**config.mk**
```make
export PLATFORM = asap7
export DESIGN_NAME = serial_adder_nb
export DESIGN_NICKNAME = d
export VERILOG_FILES = /design/src/rtl/serial_adder_pkg.sv /design/src/rtl/sum1bcc.sv /design/src/rtl/serial_adder_nb.sv
export SDC_FILE = /design/constraint.sdc
export NUM_CORES = 1
export LEC_CHECK = 0
export ABC_AREA = 1
export BUFFER_PORTS_ARGS = -buffer_cell BUFx4_ASAP7_75t_R
export CAP_MARGIN = 20
export CELL_PAD_IN_SITES_DETAIL_PLACEMENT = 1
export CELL_PAD_IN_SITES_GLOBAL_PLACEMENT = 2
export CORE_MARGIN = 1
export CORE_UTILIZATION = 40
export CORNER = BC
export CTS_CLUSTER_DIAMETER = 50
export CTS_CLUSTER_SIZE = 12
export DETAILED_ROUTE_END_ITERATION = 10
export PLACE_DENSITY = 0.81
export SYNTH_ARGS = -nofsm -noshare
export SYNTH_HDL_FRONTEND = slang
export SYNTH_SLANG_ARGS = --single-unit
```
**constraint.sdc**
```tcl
# times in ps, capacitances in fF
create_clock -name clk -period 205 [get_ports clk]
set_input_delay 20.5 -clock clk [delete_from_list [all_inputs] [get_ports clk]]
set_output_delay 20.5 -clock clk [all_outputs]
set_load 3 [all_outputs]
```
**src/rtl/serial_adder_pkg.sv**
```systemverilog
// Shared constants for the bit-serial adder: FSM state encodings and default operand width.
package serial_adder_pkg;

  localparam logic [1:0] S_IDLE = 2'd0;
  localparam logic [1:0] S_RUN  = 2'd1;
  localparam logic [1:0] S_DONE = 2'd2;

  localparam int SA_DEFAULT_WIDTH = 4;

endpackage

```
**src/rtl/sum1bcc.sv**
```systemverilog
// One-bit full-adder cell: out is the sum bit, z is the carry out.
module sum1bcc (
  input  logic x,
  input  logic y,
  input  logic c,
  output logic out,
  output logic z
);

  assign out = x ^ y ^ c;
  assign z   = (x & y) | (c & (x ^ y));

endmodule

```
**src/rtl/serial_adder_nb.sv**
```systemverilog
// Bit-serial WIDTH-bit adder: one sum1bcc cell, LSB first, start/busy/done handshake.
// Defining SERIAL_ADDER_OVF_EN adds the signed-overflow output ovf.
module serial_adder_nb
  import serial_adder_pkg::*;
#(
  parameter int WIDTH = SA_DEFAULT_WIDTH
) (
  input  logic             clk,
  input  logic             rst,
  input  logic             start,
  input  logic [WIDTH-1:0] a,
  input  logic [WIDTH-1:0] b,
  input  logic             cin,
  output logic             busy,
  output logic             done,
  output logic [WIDTH-1:0] sum,
  output logic             cout
`ifdef SERIAL_ADDER_OVF_EN
  ,
  output logic             ovf
`endif
);

  localparam int             CNT_W    = $clog2(WIDTH);
  localparam logic [CNT_W-1:0] LAST_CNT = CNT_W'(WIDTH - 1);

  logic [1:0]       r_state;
  logic [1:0]       w_state_next;
  logic [WIDTH-1:0] r_a_sr;
  logic [WIDTH-1:0] r_b_sr;
  logic [WIDTH-1:0] r_sum_sr;
  logic [WIDTH-1:0] r_sum;
  logic             r_carry;
  logic             r_cout;
  logic [CNT_W-1:0] r_cnt;
  logic             w_out;
  logic             w_z;

  sum1bcc u_cell (
    .x   (r_a_sr[0]),
    .y   (r_b_sr[0]),
    .c   (r_carry),
    .out (w_out),
    .z   (w_z)
  );

  always_ff @(posedge clk) begin
    if (rst) begin
      r_state <= S_IDLE;
    end else begin
      r_state <= w_state_next;
    end
  end

  always_comb begin
    w_state_next = r_state;
    case (r_state)
      S_IDLE:  if (start) w_state_next = S_RUN;
      S_RUN:   if (r_cnt == LAST_CNT) w_state_next = S_DONE;
      S_DONE:  w_state_next = S_IDLE;
      default: w_state_next = S_IDLE;
    endcase
  end

  // The result registers are refreshed as DONE is left, so sum/cout stay
  // frozen through the next RUN; in DONE itself they come straight from the datapath.
  always_ff @(posedge clk) begin
    if (rst) begin
      r_a_sr   <= '0;
      r_b_sr   <= '0;
      r_sum_sr <= '0;
      r_sum    <= '0;
      r_carry  <= 1'b0;
      r_cout   <= 1'b0;
      r_cnt    <= '0;
    end else begin
      case (r_state)
        S_IDLE: begin
          if (start) begin
            r_a_sr  <= a;
            r_b_sr  <= b;
            r_carry <= cin;
            r_cnt   <= '0;
          end
        end
        S_RUN: begin
          r_sum_sr <= {w_out, r_sum_sr[WIDTH-1:1]};
          r_carry  <= w_z;
          r_a_sr   <= r_a_sr >> 1;
          r_b_sr   <= r_b_sr >> 1;
          r_cnt    <= r_cnt + 1'b1;
        end
        S_DONE: begin
          r_sum  <= r_sum_sr;
          r_cout <= r_carry;
        end
        default: ;
      endcase
    end
  end

  always_comb begin
    busy = 1'b0;
    done = 1'b0;
    sum  = r_sum;
    cout = r_cout;
    case (r_state)
      S_RUN:  busy = 1'b1;
      S_DONE: begin
        done = 1'b1;
        sum  = r_sum_sr;
        cout = r_carry;
      end
      default: ;
    endcase
  end

`ifdef SERIAL_ADDER_OVF_EN
  logic r_c_msb;

  // Carry into the top bit is the carry consumed on the last RUN cycle.
  always_ff @(posedge clk) begin
    if (rst) begin
      r_c_msb <= 1'b0;
    end else if (r_state == S_RUN && r_cnt == LAST_CNT) begin
      r_c_msb <= r_carry;
    end
  end

  assign ovf = r_c_msb ^ cout;
`endif

endmodule

```
==> impl_metrics.json <==
{
  "status": "completed",
  "ys_seq_area_frac": 0.344,
  "worst_path_max_delay_cell": "DFFHQNx2",
  "ys_types": 24,
  "io_buffers": 18,
  "finalInstanceArea_um2": 22.0,
  "insertedDiodeCount": 0,
  "multiInputGateArea_um2": 10.0,
  "ios": 19,
  "power_frac_comb": 0.233,
  "tightest_slew_ps": 62.7,
  "p_int_uw": 239,
  "die_w_um": 8.83,
  "synth_cells": 140,
  "clock-sinks": 22,
  "synth_flop_cell": "DFFHQNx1",
  "cts_tree": "done",
  "ys_async_sr_fraction": 0,
  "htree_levels": 1,
  "grtUsageTotal": 0.0535,
  "die_h_um": 8.83,
  "rsz0062_at_grt": "no",
  "dieArea_um2": 78.0,
  "dpl.hpwl_um": 243,
  "crit_fanout": 10,
  "yosysWarnings": 1,
  "finClkSkew_ps": 2.43,
  "syn_avg_cell_area_um2": 0.133,
  "fill_cells": 315,
  "placementRows": 25,
  "grt_max_degree": 15,
  "viasPerCell": 5.26,
  "cts_made_buffers": 3,
  "dpl-instance-area_um2": 21.4,
  "drt_iter0_markers": 17,
  "synth_area_leader_cell": "DFFHQNx1",
  "crit_type": "reg2out",
  "grt_pass1_vias": 1230,
  "hold_viol": 0,
  "syn_to_final_growth_pct": 17.7,
  "switching_share": 0.308,
  "synth_area_um2": 18.7,
  "vdd_drop_max_mv": 3.33,
  "fin_crit_ps": 198,
  "clock.fmax_mhz": 5040,
  "cp_data_arrival_time_ps": 178,
  "synth_top_area_share": 0.344,
  "drive_above_1_share": 0.311,
  "p_sw_uw": 107,
  "ant_nets": 0,
  "clk_latency_ps": 35,
  "hold_path.class": "in2reg",
  "grt_pass1_wl_um": 531,
  "slew_headroom": 0.804,
  "setup_violations": 0,
  "cts-root-buf": "BUFx2",
  "overflow": 0,
  "cp.required_ps": 185,
  "yosys-top-cells-area": "DFFHQNx1, NOR3x1, AOI21x1",
  "max_cap_viol_count": 0,
  "leakage_uw": 0.0122,
  "core_area_um2": 45.9,
  "seq_power_share": 0.531,
  "clk_path_buf_depth": 2,
  "firstDrtPassIters": 2,
  "clkPwrFrac": 0.237,
  "worst_path_largest_cell_delay_ps": 60,
  "seq_area_um2": 6.44,
  "routed_wirelength_um": 303,
  "drc": 0,
  "clk_pin_slew_ps": 27,
  "ys_ff_latch": 22,
  "synthMostInstantiatedCell": "DFFHQNx1",
  "tns_ps": 0,
  "syn_nets": 153,
  "vias": 1109,
  "place_congestion": 0.489,
  "crit_path_start_kind": "flop",
  "avgRoutedWirePerCell_um": 1.44,
  "finalMaxSlewViolations": 0,
  "finalCritPeriodShare": 0.967,
  "path_cells": "INVx8, NOR2x2, NAND2x1, NAND2x2, BUFx4",
  "nets": 175,
  "setup.worst_path.end_class": "output port",
  "power.density_nw_per_um2": 15700,
  "start_util": 0.406,
  "synth_common_cells": "DFFHQNx1, INVx1, AOI21x1, NOR3x1, NAND2x1"
}
-- power by group through the flow --
stage                     registers, uW  logic (uW)  clock network (uW)
final                               183        80.4                81.8
after global routing                184        84.5                88.2
after CTS                           184        81.4                85.0
after detailed placement            191        79.4                   0
after global placement              190        78.6                   0
after floorplan                     187        69.7                   0
-- cell type report --
class,instances,share of cell area
multi-input combinational,85,0.457
clock buffer,4,0.0153
timing repair buffer,24,0.107
tap,50,0.0664
sequential,22,0.293
inverter,26,0.0604
-- worst max-delay path: cells and delay by family (launching register included) --
family	cells	cell delay (ps)
buf+inv	2	36
simple gates	3	44
flops	1	60
-- state kept, by name, summed over array words and instances (netlist names) --
name	flops
r_b_sr	4
r_carry	1
r_state	2
r_a_sr	4
r_sum	4
r_cnt	2
r_sum_sr	4
r_cout	1
-- layout by cell type (no fill, tap or decap), types with 3 or more instances in the layout --
cell type  Yosys  layout
AND2x4         4       4
INVx1         21      21
BUFx2          0       4
DFFHQNx1      22      20
AO21x1        10      10
NAND2x2        6       6
BUFx4          0      17
OAI21x1        8       8
NOR2x1         7       7
AOI21x1       15      15
INVx2          3       3
NAND2x1       12      12
NOR3x1        14      14
BUFx3          1       5
-- per-stage QoR --
stage / setup slack [ps] / hold slack, ps / cells / util / power, uW
finish: 6.70 / 3.85 / 211 / 0.478 / 346
global route: 0.136 / 3.09 / 211 / 0.478 / 357
CTS: 5.25 / 2.88 / 211 / 0.478 / 350
detailed placement: 29.9 / 39.2 / 205 / 0.467 / 270
global placement: 33.3 / 38.2 / 205 / 0.467 / 269
floorplan: 54.0 / 25.1 / 140 / - / 257
-- cell families after synthesis --
family,after synthesis,share of synthesized area
compound gates,34,0.196
buf+inv,33,0.118
fa+ha+maj,1,0.0109
flops,22,0.344
simple gates,50,0.331
-- per-layer routing --
layer / up-vias / track usage / routed length (um)
M7: - / 0 / 0
M4: 13 / 0.0218 / 15
M1: 478 / - / -
M6: 0 / 0 / 0
M5: 0 / 0.0173 / 13
M3: 35 / 0.109 / 148
M2: 583 / 0.111 / 126
-- repair_timing --
item	CTS	global route
pin swaps	0	0
hold buffers	1	0
setup endpoints to repair	6	1
setup buffers	1	0
cloned	0	0
gates resized for setup	2	1
hold endpoints to repair	3	0
-- final timing paths --
| kind | start | to | slack, ps | cells past startpoint |
|---|---|---|---|---|
| max | r_state[0]$_SDFFE_PP0P_ | sum[2] | 7 | 5 |
| min reg2reg | r_sum_sr[1]$_SDFFE_PP0P_ | r_sum_sr[0]$_SDFFE_PP0P_ | 40 | 1 |
| min | b[3] | r_b_sr[3]$_SDFFE_PP0P_ | 4 | 3 |
| max reg2reg | r_state[1]$_SDFFE_PP0P_ | r_b_sr[2]$_SDFFE_PP0P_ | 40 | 5 |
Power figures use the tool's default switching activity.
